### src/rtl/ping_pong_pkg.sv
`default_nettype none
// ============================================================================
// Module  : ping_pong_pkg
// Brief   : Shared types for the ping-pong bank write/read controller.
// Revision: 1.0 - initial release
// ============================================================================
package ping_pong_pkg;

  typedef enum logic [0:0] {
    R_IDLE = 1'b0,
    R_READ = 1'b1
  } rd_state_e;

  typedef enum logic [0:0] {
    BANK0 = 1'b0,
    BANK1 = 1'b1
  } bank_sel_e;

  // A single slice pass still needs a 1-bit index port.
  function automatic int slice_width(input int modules);
    return (modules > 1) ? $clog2(modules) : 1;
  endfunction

endpackage
`default_nettype wire

### src/rtl/ping_pong_w_ctrl_if.sv
`default_nettype none
// ============================================================================
// Module  : ping_pong_w_ctrl_if
// Brief   : Handshake and dual-bank BRAM port bundle of the ping-pong controller.
// Revision: 1.0 - initial release
// ============================================================================
interface ping_pong_w_ctrl_if
  import ping_pong_pkg::*;
#(
  parameter int ADDR_WIDTH    = 8,
  parameter int TOTAL_MODULES = 4
);
  localparam int c_slice_w = slice_width(TOTAL_MODULES);

  logic                  in_valid;
  logic                  in_ready;
  logic                  sa_ready;
  logic                  bank0_ena;
  logic                  bank0_wea;
  logic                  bank1_ena;
  logic                  bank1_wea;
  logic [ADDR_WIDTH-1:0] bank0_addra;
  logic [ADDR_WIDTH-1:0] bank1_addra;
  logic                  bank0_enb;
  logic                  bank1_enb;
  logic                  bank0_web;
  logic                  bank1_web;
  logic [ADDR_WIDTH-1:0] bank0_addrb;
  logic [ADDR_WIDTH-1:0] bank1_addrb;
  logic [c_slice_w-1:0]  slicing_idx;
  logic                  rd_valid;
  logic                  rd_bank;
  logic                  rd_last;
  logic [1:0]            bank_full;

  modport master (
    input  in_valid, sa_ready,
    output in_ready,
    output bank0_ena, bank0_wea, bank1_ena, bank1_wea, bank0_addra, bank1_addra,
    output bank0_enb, bank1_enb, bank0_web, bank1_web, bank0_addrb, bank1_addrb,
    output slicing_idx, rd_valid, rd_bank, rd_last, bank_full
  );

  modport slave (
    output in_valid, sa_ready,
    input  in_ready,
    input  bank0_ena, bank0_wea, bank1_ena, bank1_wea, bank0_addra, bank1_addra,
    input  bank0_enb, bank1_enb, bank0_web, bank1_web, bank0_addrb, bank1_addrb,
    input  slicing_idx, rd_valid, rd_bank, rd_last, bank_full
  );

endinterface
`default_nettype wire

### src/rtl/pp_addr_counter.sv
`default_nettype none
// ============================================================================
// Module  : pp_addr_counter
// Brief   : Enabled 0..MAX_COUNT wrap counter with a terminal-count flag.
// Revision: 1.0 - initial release
// ============================================================================
module pp_addr_counter #(
  parameter int WIDTH     = 8,
  parameter int MAX_COUNT = 11
) (
  input  wire logic             clk,
  input  wire logic             rst_n,
  input  wire logic             en,
  output logic [WIDTH-1:0]      count,
  output logic                  terminal
);

  logic [WIDTH-1:0] r_count;

  assign terminal = (r_count == WIDTH'(MAX_COUNT));
  assign count    = r_count;

  always_ff @(posedge clk or negedge rst_n) begin
    if (!rst_n) begin
      r_count <= '0;
    end else if (en) begin
      r_count <= terminal ? '0 : r_count + 1'b1;
    end
  end

endmodule
`default_nettype wire

### src/rtl/ping_pong_w_ctrl.sv
`default_nettype none
// ============================================================================
// Module  : ping_pong_w_ctrl
// Brief   : Fills two BRAM banks alternately and drains each full bank to the
//           systolic array in TOTAL_MODULES slice passes.
// Revision: 1.0 - initial release
// ============================================================================
module ping_pong_w_ctrl
  import ping_pong_pkg::*;
#(
  parameter int ADDR_WIDTH    = 8,
  parameter int TOTAL_DEPTH   = 12,
  parameter int TOTAL_MODULES = 4
) (
  input wire logic            clk,
  input wire logic            rst_n,
  ping_pong_w_ctrl_if.master  bus
);

  localparam int                   c_slice_w    = slice_width(TOTAL_MODULES);
  localparam logic [c_slice_w-1:0] c_last_slice = c_slice_w'(TOTAL_MODULES - 1);

  rd_state_e             r_state;
  rd_state_e             w_state_nxt;
  bank_sel_e             r_wr_sel;
  bank_sel_e             r_rd_sel;
  logic [1:0]            r_bank_full;
  logic [1:0]            w_full_nxt;
  logic [c_slice_w-1:0]  r_slice;
  logic                  r_rd_valid;
  logic                  r_rd_bank;
  logic                  r_rd_last;

  logic [ADDR_WIDTH-1:0] w_wr_cnt;
  logic [ADDR_WIDTH-1:0] w_rd_cnt;
  logic                  w_wr_term;
  logic                  w_rd_term;
  logic                  w_in_ready;
  logic                  w_beat;
  logic                  w_fill_done;
  logic                  w_reading;
  logic                  w_slice_end;
  logic                  w_drain_done;

  // Gating with rst_n keeps the combinational write enables low during reset.
  assign w_in_ready   = rst_n & ~r_bank_full[r_wr_sel];
  assign w_beat       = bus.in_valid & w_in_ready;
  assign w_fill_done  = w_beat & w_wr_term;
  assign w_reading    = (r_state == R_READ);
  assign w_slice_end  = w_reading & w_rd_term;
  assign w_drain_done = w_slice_end & (r_slice == c_last_slice);

  pp_addr_counter #(
    .WIDTH     (ADDR_WIDTH),
    .MAX_COUNT (TOTAL_DEPTH - 1)
  ) u_wr_cnt (
    .clk      (clk),
    .rst_n    (rst_n),
    .en       (w_beat),
    .count    (w_wr_cnt),
    .terminal (w_wr_term)
  );

  pp_addr_counter #(
    .WIDTH     (ADDR_WIDTH),
    .MAX_COUNT (TOTAL_DEPTH - 1)
  ) u_rd_cnt (
    .clk      (clk),
    .rst_n    (rst_n),
    .en       (w_reading),
    .count    (w_rd_cnt),
    .terminal (w_rd_term)
  );

  // A drain, once started, runs to completion regardless of sa_ready.
  always_comb begin
    w_state_nxt = r_state;
    case (r_state)
      R_IDLE:  if (r_bank_full[r_rd_sel] && bus.sa_ready) w_state_nxt = R_READ;
      R_READ:  if (w_drain_done) w_state_nxt = R_IDLE;
      default: w_state_nxt = R_IDLE;
    endcase
  end

  // Fill and drain always target different banks, so set and clear never collide.
  always_comb begin
    w_full_nxt = r_bank_full;
    if (w_fill_done)  w_full_nxt[r_wr_sel] = 1'b1;
    if (w_drain_done) w_full_nxt[r_rd_sel] = 1'b0;
  end

  always_ff @(posedge clk or negedge rst_n) begin
    if (!rst_n) begin
      r_state     <= R_IDLE;
      r_wr_sel    <= BANK0;
      r_rd_sel    <= BANK0;
      r_bank_full <= 2'b00;
      r_slice     <= '0;
      r_rd_valid  <= 1'b0;
      r_rd_bank   <= 1'b0;
      r_rd_last   <= 1'b0;
    end else begin
      r_state     <= w_state_nxt;
      r_bank_full <= w_full_nxt;
      r_rd_valid  <= w_reading;
      r_rd_bank   <= r_rd_sel;
      r_rd_last   <= w_drain_done;
      if (w_fill_done) begin
        r_wr_sel <= (r_wr_sel == BANK0) ? BANK1 : BANK0;
      end
      if (w_drain_done) begin
        r_rd_sel <= (r_rd_sel == BANK0) ? BANK1 : BANK0;
        r_slice  <= '0;
      end else if (w_slice_end) begin
        r_slice  <= r_slice + 1'b1;
      end
    end
  end

  assign bus.in_ready    = w_in_ready;
  assign bus.bank0_ena   = w_beat & (r_wr_sel == BANK0);
  assign bus.bank0_wea   = w_beat & (r_wr_sel == BANK0);
  assign bus.bank1_ena   = w_beat & (r_wr_sel == BANK1);
  assign bus.bank1_wea   = w_beat & (r_wr_sel == BANK1);
  assign bus.bank0_addra = (r_wr_sel == BANK0) ? w_wr_cnt : '0;
  assign bus.bank1_addra = (r_wr_sel == BANK1) ? w_wr_cnt : '0;
  assign bus.bank0_enb   = w_reading & (r_rd_sel == BANK0);
  assign bus.bank1_enb   = w_reading & (r_rd_sel == BANK1);
  assign bus.bank0_web   = 1'b0;
  assign bus.bank1_web   = 1'b0;
  assign bus.bank0_addrb = (w_reading && r_rd_sel == BANK0) ? w_rd_cnt : '0;
  assign bus.bank1_addrb = (w_reading && r_rd_sel == BANK1) ? w_rd_cnt : '0;
  assign bus.slicing_idx = r_slice;
  assign bus.rd_valid    = r_rd_valid;
  assign bus.rd_bank     = r_rd_bank;
  assign bus.rd_last     = r_rd_last;
  assign bus.bank_full   = r_bank_full;

endmodule
`default_nettype wire

### src/flat_wrapper.sv
// flat-port wrapper written by rule: the top's interface ports become plain ports
module ping_pong_w_ctrl_flat import ping_pong_pkg::*;
#(
  parameter int ADDR_WIDTH    = 8,
  parameter int TOTAL_DEPTH   = 12,
  parameter int TOTAL_MODULES = 4
)
  (clk, rst_n, bus_in_valid, bus_sa_ready, bus_in_ready, bus_bank0_ena, bus_bank0_wea, bus_bank1_ena, bus_bank1_wea, bus_bank0_addra, bus_bank1_addra, bus_bank0_enb, bus_bank1_enb, bus_bank0_web, bus_bank1_web, bus_bank0_addrb, bus_bank1_addrb, bus_slicing_idx, bus_rd_valid, bus_rd_bank, bus_rd_last, bus_bank_full);
  ping_pong_w_ctrl_if #(.ADDR_WIDTH(ADDR_WIDTH), .TOTAL_MODULES(TOTAL_MODULES)) bus_i ();
  input wire logic clk;
  input wire logic rst_n;
  input wire logic [$bits(bus_i.in_valid)-1:0] bus_in_valid;
  input wire logic [$bits(bus_i.sa_ready)-1:0] bus_sa_ready;
  output wire logic [$bits(bus_i.in_ready)-1:0] bus_in_ready;
  output wire logic [$bits(bus_i.bank0_ena)-1:0] bus_bank0_ena;
  output wire logic [$bits(bus_i.bank0_wea)-1:0] bus_bank0_wea;
  output wire logic [$bits(bus_i.bank1_ena)-1:0] bus_bank1_ena;
  output wire logic [$bits(bus_i.bank1_wea)-1:0] bus_bank1_wea;
  output wire logic [$bits(bus_i.bank0_addra)-1:0] bus_bank0_addra;
  output wire logic [$bits(bus_i.bank1_addra)-1:0] bus_bank1_addra;
  output wire logic [$bits(bus_i.bank0_enb)-1:0] bus_bank0_enb;
  output wire logic [$bits(bus_i.bank1_enb)-1:0] bus_bank1_enb;
  output wire logic [$bits(bus_i.bank0_web)-1:0] bus_bank0_web;
  output wire logic [$bits(bus_i.bank1_web)-1:0] bus_bank1_web;
  output wire logic [$bits(bus_i.bank0_addrb)-1:0] bus_bank0_addrb;
  output wire logic [$bits(bus_i.bank1_addrb)-1:0] bus_bank1_addrb;
  output wire logic [$bits(bus_i.slicing_idx)-1:0] bus_slicing_idx;
  output wire logic [$bits(bus_i.rd_valid)-1:0] bus_rd_valid;
  output wire logic [$bits(bus_i.rd_bank)-1:0] bus_rd_bank;
  output wire logic [$bits(bus_i.rd_last)-1:0] bus_rd_last;
  output wire logic [$bits(bus_i.bank_full)-1:0] bus_bank_full;
  assign bus_i.in_valid = bus_in_valid;
  assign bus_i.sa_ready = bus_sa_ready;
  assign bus_in_ready = bus_i.in_ready;
  assign bus_bank0_ena = bus_i.bank0_ena;
  assign bus_bank0_wea = bus_i.bank0_wea;
  assign bus_bank1_ena = bus_i.bank1_ena;
  assign bus_bank1_wea = bus_i.bank1_wea;
  assign bus_bank0_addra = bus_i.bank0_addra;
  assign bus_bank1_addra = bus_i.bank1_addra;
  assign bus_bank0_enb = bus_i.bank0_enb;
  assign bus_bank1_enb = bus_i.bank1_enb;
  assign bus_bank0_web = bus_i.bank0_web;
  assign bus_bank1_web = bus_i.bank1_web;
  assign bus_bank0_addrb = bus_i.bank0_addrb;
  assign bus_bank1_addrb = bus_i.bank1_addrb;
  assign bus_slicing_idx = bus_i.slicing_idx;
  assign bus_rd_valid = bus_i.rd_valid;
  assign bus_rd_bank = bus_i.rd_bank;
  assign bus_rd_last = bus_i.rd_last;
  assign bus_bank_full = bus_i.bank_full;
  ping_pong_w_ctrl #(.ADDR_WIDTH(ADDR_WIDTH), .TOTAL_DEPTH(TOTAL_DEPTH), .TOTAL_MODULES(TOTAL_MODULES)) u_core (.clk(clk), .rst_n(rst_n), .bus(bus_i));
endmodule
### config.mk
export PLATFORM = asap7
export DESIGN_NAME = ping_pong_w_ctrl_flat
export DESIGN_NICKNAME = d
export VERILOG_FILES = /design/src/rtl/ping_pong_pkg.sv /design/src/rtl/ping_pong_w_ctrl_if.sv /design/src/rtl/pp_addr_counter.sv /design/src/rtl/ping_pong_w_ctrl.sv /design/src/flat_wrapper.sv
export SDC_FILE = /design/constraint.sdc
export NUM_CORES = 1
export LEC_CHECK = 0
export ABC_AREA = 0
export ABC_CLOCK_PERIOD_IN_PS = 505
export BUFFER_PORTS_ARGS = -buffer_cell BUFx2_ASAP7_75t_R
export CORE_MARGIN = 0.5
export CORE_UTILIZATION = 55
export CORNER = BC
export DETAILED_ROUTE_END_ITERATION = 8
export PLACE_DENSITY = 0.85
export SYNTH_ARGS = -nofsm -noshare
export SYNTH_HDL_FRONTEND = slang
export SYNTH_SLANG_ARGS = --single-unit
### constraint.sdc
# times in ps, capacitances in fF
create_clock -name clk -period 505 [get_ports clk]
set_input_delay 101 -clock clk [delete_from_list [all_inputs] [get_ports clk]]
set_output_delay 101 -clock clk [all_outputs]
set_load 3 [all_outputs]
==> results of run 1 <==
## critical path, cell delays in order
cell	delay, ps
BUFx2	37
NAND2x1	33
NOR2x1	19
AND2x2	19
BUFx2	17
## through the flow
stage	worst slack [ps]	power, mW	util [%]	hold WS [ps]
5_1_grt	161	0.405	70.8	46.6
2_1_floorplan	239	0.316	-	42.4
3_3_place_gp	173	0.360	70.0	44.4
6_report	167	0.391	70.8	45.5
3_5_place_dp	172	0.362	70.0	44.6
4_1_cts	171	0.393	70.8	45.4
## registers in the layout, summed over array words and instances (netlist names)
register	cells
u_core.r_state	1
u_core.bus.rd_last	1
u_core.bus.rd_valid	1
u_core.bus.slicing_idx	2
u_core.bus.bank_full	2
u_core.u_rd_cnt.count	8
u_core.u_wr_cnt.count	8
u_core.r_wr_sel	1
u_core.bus.rd_bank	1
u_core.r_rd_sel	1
## report_power, final
group          internal [mW]  total, mW  switching, mW
registers              0.106      0.154         0.0480
logic                  0.106      0.205         0.0991
clock network        0.00934     0.0321         0.0227
total                  0.221      0.391          0.170
## cell families (layout without fill, tap and decap cells)
kind of cell,after synthesis,after routing,synth area share (%)
AO/OA/AOI/OAI,10,10,5.14
XOR/XNOR,16,16,11.9
buffers and inverters,34,76,8.95
flip-flops,26,26,45.1
other,2,28,0.401
AND/OR/NAND/NOR,68,68,28.4
## Yosys cell counts (all sizes together)
cell type	instances
TIEHI	1
OR3	8
DFFASRHQN	26
AND4	4
AND2	10
OR4	1
BUF	11
XNOR2	12
OAI21	3
AO21	1
OR2	5
AOI21	1
OA22	1
AND3	3
XOR2	4
NOR2	27
INV	23
NAND2	7
TIELO	1
OA21	3
OR5	2
AND5	1
OA211	1
## cell type report
| class | count | area share [%] |
|---|---|---|
| clock inverter | 1 | 0.267 |
| tap | 46 | 4.91 |
| sequential | 26 | 36.1 |
| multi-input combinational | 94 | 36.4 |
| clock buffer | 3 | 0.801 |
| timing repair buffer | 49 | 13.1 |
| inverter | 23 | 3.90 |
| tie | 28 | 4.49 |
## metal layers
metal  global-route usage, %  vias up  wire length (um)
M5                      4.01        0                25
M2                      18.1      763               118
M7                         0        -                 0
M1                         -      578                 -
M6                         0        0                 0
M4                      1.23       41                25
M3                      17.1       92               165
## worst paths after layout
path | startpoint | endpoint | slack [ps] | depth (start not counted)
max | rst_n | bus_bank0_ena | 167 | 5
min | u_core.u_rd_cnt.count[3] | u_core.u_rd_cnt.count[3] | 46 | 1
max reg2reg | u_core.r_wr_sel | u_core.u_wr_cnt.count[7] | 267 | 4
min reg2reg | u_core.u_rd_cnt.count[3] | u_core.u_rd_cnt.count[3] | 46 | 1
max in group asynchronous | rst_n | u_core.u_rd_cnt.count[3] | 407 | 1
min in group asynchronous | rst_n | u_core.u_wr_cnt.count[7] | 70 | 1
==> metrics.yaml, run 1 <==
global_routing:
  grt_pass1_vias: 1340
  grt_max_degree: 31
  grt_pass1_wl_um: 554
  track_usage_pct: 8.27
  overflow: 0
sta:
  setup_violations: 0
  setup-tns-final_ps: 0
  period_share_pct: 66.9
  slew_violations: 0
  worst_slew_pin_slew_ps: 123
  max_freq_ghz: 2.96
  fin_crit_ps: 338
  worst_clock_skew_ps: 3.41
  relSlewSlack_pct: 61.5
  timing.final.hold_violations: 0
  rsz0062_at_grt: "false"
layout:
  n_antenna_cell: 0
  fillers: 223
  final-seq-area_um2: 9.86
  layout_commonest_cell: "BUFx2"
  area_growth_syn_to_layout_pct: 25.0
  num-nets-final: 229
  fin_area_um2: 27.3
  multi_input_area_um2: 9.94
  layout_common_cells: "52 x BUFx2, 27 x NOR2x1, 26 x DFFASRHQNx1, 26 x TIEHIx1, 21 x INVx1"
  fin_cells: 270
  final_layout_size_suffix_gt1_share_pct: 39.7
power_and_ir_drop:
  p_per_area_nw_per_um2: 14300
  leakage_nw: 13.9
  vdd_ir_drop_max_mv: 3.50
placement:
  gp_congestion: 0.497
  dp_hpwl_um: 269
  placed_cells: 266
  port_buffers: 49
  dpl_cell_area_um2: 27.0
detailed_routing:
  routed_wirelength_um: 335
  drtAntennaViolNets: 0
  wire_per_inst_um: 1.24
  detail_route.iter0.violations: 33
  drt-vias-per-instance: 5.46
  num_vias: 1474
  drc: 0
  dr.pass1.iters: 2
clock_network:
  cts_root_buf: "BUFx2"
  cts_tree: "built"
  clk_pin_slew_ps: 31
  insertion_delay_ps: 36
  clk_path_buf_depth: 2
  postCtsSetupBuffers: 0
  cts_resized: 0
  numCtsBuffers: 3
  clock-sinks: 26
  h-tree-depth: 1
  postCtsHoldBufs: 0
floorplanning:
  die_x_um: 7.30
  io_pins: 52
  rows: 23
  core-area_um2: 38.6
  die_area_um2: 53.3
  initial_core_util_pct: 56.6
  die_h_um: 7.30
synthesis:
  yosysTopAreaCellShare_pct: 45.1
  ys_types: 30
  yosysWarnings: 1
  synth_area_leader_cell: "DFFASRHQNx1"
  syn_avg_cell_area_um2: 0.140
  seq_area_frac_synth_pct: 45.1
  ys_top_cells_by_area: "DFFASRHQNx1 45%, NOR2x1 11%, XNOR2x2 6.6%"
  synth-seq-cells: 26
  syn_inst: 156
  syn_area_um2: 21.8
setup_path:
  required_ps: 404
  worstSetupPathType: "input port to primary output"
  end_kind: "primary output"
  critical_path_arrival_ps: 237
  crit_path_start_kind: "input port"
  crit_path_max_fanout: 30
status:
  status: "completed"
hold_path:
  hp-class: "register to register"
run:
  max-cap-violations: 0
Power figures use the tool's default switching activity.
==> inputs of run 2 (changes only) <==
- ABC_AREA: 0 -> 1
- ABC_CLOCK_PERIOD_IN_PS: 505 -> 325
- CORE_UTILIZATION: 55 -> 53
- PLACE_DENSITY: 0.85 -> 0.81
- clock period: 505 -> 325 ps (I/O delays scaled with it)
==> run 2 against run 1 <==
Compared with the run above:
- design area is 9.0% higher
- core utilization is 2.2 points lower
- via count is 11% higher
- count of clock-buffer cells in the layout stayed put
- synthesized cell count is 13% higher
- non-clock buffer count is 3 higher
- total power is 29% higher
- setup slack worse by 110 ps
- sequential power is 25% higher
- worst hold slack worse by 3.7 ps
- combinational power is 30% higher
==> metrics.yaml, run 2 <==
status:
  status: "completed"
synthesis:
  synth-seq-cells: 26
  syn_area_um2: 24.2
  ys.flop_type: "DFFASRHQNx1"
  ys_types: 29
  yosysMostFrequentCell: "NOR2x1"
  ys_top_cells_by_area: "DFFASRHQNx1 41%, NOR2x1 10%, XOR2x2 6.6%"
  yosysTopAreaCellShare_pct: 40.7
  synthTopCellsByCount: "29 x NOR2x1, 26 x DFFASRHQNx1, 22 x INVx1"
  async_reset_ff_share_pct: 100
  yosysWarnings: 1
  seq_area_frac_synth_pct: 40.7
  synth_area_leader_cell: "DFFASRHQNx1"
  syn_avg_cell_area_um2: 0.138
  syn_inst: 176
detailed_routing:
  num_vias: 1641
  dr.pass1.iters: 3
  wl_m4_um: 31
  routed_wirelength_um: 389
  wl_m2_um: 148
  drt-vias-per-instance: 5.60
  drtAntennaViolNets: 0
  wire_per_inst_um: 1.33
  m3_wirelength_um: 184
  drc: 0
  detail_route.iter0.violations: 41
sta:
  setup_violations: 0
  max_freq_ghz: 3.75
  worst_slew_pin_slew_ps: 90.1
  timing.final.hold_violations: 0
  rsz0062_at_grt: "false"
  fin_crit_ps: 267
  setup-tns-final_ps: 0
  period_share_pct: 82.1
  relSlewSlack_pct: 71.9
  slew_violations: 0
  worst_clock_skew_ps: 3.77
clock_network:
  clk_path_buf_depth: 2
  postCtsHoldBufs: 0
  insertion_delay_ps: 36
  cts_tree: "built"
  clk_pin_slew_ps: 30
  postCtsSetupBuffers: 0
  clock-sinks: 26
  numCtsBuffers: 3
  cts_resized: 0
  cts_root_buf: "BUFx2"
  h-tree-depth: 1
global_routing:
  overflow: 0
  grt_max_degree: 28
  grt_pass1_vias: 1478
  grt_pass1_wl_um: 648
  track_usage_pct: 8.61
placement:
  dpl_cell_area_um2: 29.5
  placed_cells: 290
  dp_hpwl_um: 318
  gp_congestion: 0.481
  port_buffers: 49
run:
  max-cap-violations: 0
power_and_ir_drop:
  p_per_area_nw_per_um2: 17000
  p_total_mw: 0.505
  p_int_mw: 0.289
  leakage_nw: 17.2
  power_switching_mw: 0.216
  seq_power_share_pct: 38.1
  vdd_ir_drop_max_mv: 3.23
  combPwrFrac_pct: 52.8
  switching_share_pct: 42.8
  clockPowerShare_pct: 9.1
layout:
  utilization_pct: 68.6
  fin_cells: 293
  multi_input_area_um2: 12.1
  fin_area_um2: 29.8
  n_antenna_cell: 0
  num-nets-final: 251
  area_growth_syn_to_layout_pct: 23.0
  final-seq-area_um2: 9.86
  final_layout_size_suffix_gt1_share_pct: 38.4
  layout_commonest_cell: "BUFx2"
  fillers: 256
  layout_common_cells: "52 x BUFx2, 29 x NOR2x1, 26 x DFFASRHQNx1, 26 x TIEHIx1, 22 x INVx1"
floorplanning:
  core-area_um2: 43.4
  die_area_um2: 60.2
  io_pins: 52
  initial_core_util_pct: 55.8
  rows: 24
  die_x_um: 7.76
  die_h_um: 7.76
setup_path:
  worstSetupPathType: "register to primary output"
  required_ps: 260
  critical_path_arrival_ps: 202
  end_kind: "primary output"
  crit_path_max_fanout: 11
  r2r_slack_ps: 127
  crit_path_start_kind: "register"
hold_path:
  hp-class: "input port to async pin"
run 2: cell count changes after synthesis, moves of 4 or more:
cell,change
XOR2x2,+6
OR3x1,-7
XNOR2x2,-8
AND3x1,+8
NOR2x2,+6
AND2x2,+4
AO21x1,+4
NAND2x1,+6
run 2: routing by layer:
layer / GRT usage [%] / up-vias / share of wire, %
M5: 4.01 / 0 / 6.4
M2: 21.2 / 864 / 38
M6: 0 / 0 / 0
M1: - / 639 / -
M4: 0.991 / 36 / 8.0
M7: 0 / - / 0
M3: 16.1 / 102 / 47
run 2: worst paths after layout:
path | startpoint | to | depth (start not counted)
max | u_core.r_wr_sel | bus_bank1_ena | 7
min | rst_n | u_core.u_rd_cnt.count[1] | 2
max reg2reg | u_core.r_wr_sel | u_core.u_wr_cnt.count[5] | 6
min reg2reg | u_core.u_rd_cnt.count[5] | u_core.u_rd_cnt.count[5] | 1
max in group asynchronous | rst_n | u_core.bus.rd_last | 2
min in group clk | u_core.u_rd_cnt.count[5] | u_core.u_rd_cnt.count[5] | 1
run 2: per-stage QoR:
stage          setup slack [ps]  hold WS, ps
2_1_floorplan               115         39.9
3_3_place_gp               93.2         41.7
3_5_place_dp               91.4         42.3
4_1_cts                    58.7         42.5
5_1_grt                    51.4         40.7
6_report                   58.0         41.8
run 2: logic make-up (layout without fill, tap and decap cells):
group	count (synthesis)	count (layout)	synth area share, %
buf+inv	36	79	8.73
simple gates	85	85	35.2
flops	26	26	40.7
compound gates	15	15	6.99
xor+xnor	12	12	8.01
other cells	2	28	0.361
run 2: critical path: stages, from the launching register on:
cell and delay [ps]:
DFFASRHQNx1 51, BUFx3 28, INVx2 12, NOR2x2 12
NOR2x2 14, NAND2x2 16, NOR2x1 11, BUFx2 19
run 2: power by group through the flow:
stage / clock network (mW) / registers, mW / logic (mW)
detailed placement: 0 / 0.196 / 0.267
global placement: 0 / 0.195 / 0.265
global route: 0.0503 / 0.195 / 0.277
floorplan: 0 / 0.182 / 0.226
finish: 0.0459 / 0.192 / 0.267
CTS: 0.0465 / 0.192 / 0.267
run 2: area by class of cell:
type	instances	area share (%)
Clock buffer	3	0.735
Inverter	24	3.63
Multi-Input combinational cell	112	40.8
Sequential cell	26	33.1
Tap cell	48	4.70
Tie cell	28	4.12
Timing Repair Buffer	52	12.9
==> inputs of run 3 (changes only) <==
- ABC_CLOCK_PERIOD_IN_PS: 325 -> 277
- clock period: 325 -> 277 ps (I/O delays scaled with it)
==> run 3 against run 2 <==
Compared with the run above:
- die area unchanged
- combinational power up 19%
- sequential cell count unchanged
- total power up 19%
- critical endpoint is now bus_bank0_addrb[1]
==> metrics.yaml, run 3 (same netlist as run 2, synthesis figures left out) <==
status:
  status: "completed"
layout:
  fillers: 257
  final-seq-area_um2: 9.86
  num-nets-final: 252
  multi_input_area_um2: 12.1
  n_antenna_cell: 0
  fin_cells: 295
  layout_common_cells: "52 x BUFx2, 29 x NOR2x1, 26 x DFFASRHQNx1, 26 x TIEHIx1, 22 x INVx1"
  area_growth_syn_to_layout_pct: 23.6
  layout_commonest_cell: "BUFx2"
  final_layout_size_suffix_gt1_share_pct: 38.9
placement:
  placed_cells: 291
  port_buffers: 49
  gp_congestion: 0.482
  dp_hpwl_um: 322
floorplanning:
  die_area_um2: 60.2
  rows: 24
  core-area_um2: 43.4
  initial_core_util_pct: 55.8
  die_h_um: 7.76
  die_x_um: 7.76
  io_pins: 52
detailed_routing:
  dr.pass1.iters: 2
  drc: 0
  wire_per_inst_um: 1.34
  detail_route.iter0.violations: 28
  num_vias: 1658
  drt-vias-per-instance: 5.62
  routed_wirelength_um: 395
  drtAntennaViolNets: 0
setup_path:
  rr_worst_depth: 5
  crit_path_start_kind: "register"
  crit_path_max_fanout: 10
  critical_path_arrival_ps: 181
  worstSetupPathType: "register to primary output"
  required_ps: 222
  end_kind: "primary output"
global_routing:
  grt_pass1_vias: 1458
  busiest_layer: "M2"
  grt_pass1_wl_um: 646
  m4_usage_pct: 1.70
  grtUsagem2_pct: 21.3
  track_usage_pct: 8.60
  overflow: 0
  use_m3_pct: 15.5
  grt_max_degree: 16
sta:
  setup_violations: 0
  worst_clock_skew_ps: 4.08
  timing.final.hold_violations: 0
  slew_violations: 0
  period_share_pct: 85.3
  max_freq_ghz: 4.23
  setup-tns-final_ps: 0
  rsz0062_at_grt: "false"
  worst_slew_pin_slew_ps: 64.1
  fin_crit_ps: 236
  relSlewSlack_pct: 80.0
hold_path:
  hp-class: "input port to async pin"
power_and_ir_drop:
  leakage_nw: 17.4
  p_per_area_nw_per_um2: 20100
  p_total_mw: 0.602
  vdd_ir_drop_max_mv: 3.59
clock_network:
  clk_pin_slew_ps: 33
  cts_tree: "built"
  postCtsSetupBuffers: 0
  clk_path_buf_depth: 2
  postCtsHoldBufs: 0
  h-tree-depth: 1
  cts_root_buf: "BUFx2"
  clock-sinks: 26
  cts_resized: 0
  numCtsBuffers: 3
  insertion_delay_ps: 38
run:
  max-cap-violations: 0
run 3: cell types whose count changed in the layout (fill, tap and decap cells not counted):
cell | previous run | this run
INVx3 | 0 | 1
BUFx3 | 3 | 4
run 3: cell type report:
type                    instances  area share [%]
clock buffers                   3           0.731
clock inverters                 1           0.244
inverters                      24            3.61
multi-input cells             112            40.6
flip-flops and latches         26            32.9
well taps                      48            4.68
tie cells                      28            4.09
repair buffers                 53            13.1
run 3: path summary, 6_finish.rpt:
path,startpoint,endpoint,slack (ps)
max in group asynchronous,rst_n,u_core.u_wr_cnt.count[0],211
max,u_core.r_state,bus_bank0_addrb[1],41
min,rst_n,u_core.u_rd_cnt.count[1],15
min reg2reg,u_core.u_rd_cnt.count[5],u_core.u_rd_cnt.count[5],43
min in group clk,bus_sa_ready,u_core.r_state,38
max reg2reg,u_core.r_state,u_core.bus.slicing_idx[1],94
run 3: routing by layer:
layer | wire length [um] | up-vias
M7 | 0 | -
M6 | 0 | 0
M5 | 27 | 0
M4 | 36 | 36
M3 | 185 | 101
M2 | 145 | 880
M1 | - | 641
run 3: where the power goes:
group          internal [mW]  switching (mW)
Combinational          0.149           0.170
Clock                 0.0170          0.0433
Sequential             0.176          0.0463
run 3: critical path: stages, from the launching register on:
cell and delay (ps):
DFFASRHQNx1 72, INVx2 30, AND3x1 23, BUFx2 17
run 3: per-stage QoR:
stage               hold slack (ps)  area, um^2  worst slack [ps]  util, %
floorplan                      38.5        25.3              79.9        -
global placement               41.8        29.6              58.2     68.3
detailed placement             43.4        29.6              56.6     68.3
CTS                            15.3        29.9              40.6     69.0
global route                   13.2        29.9              34.2     69.0
finish                         14.8        29.9              40.9     69.0
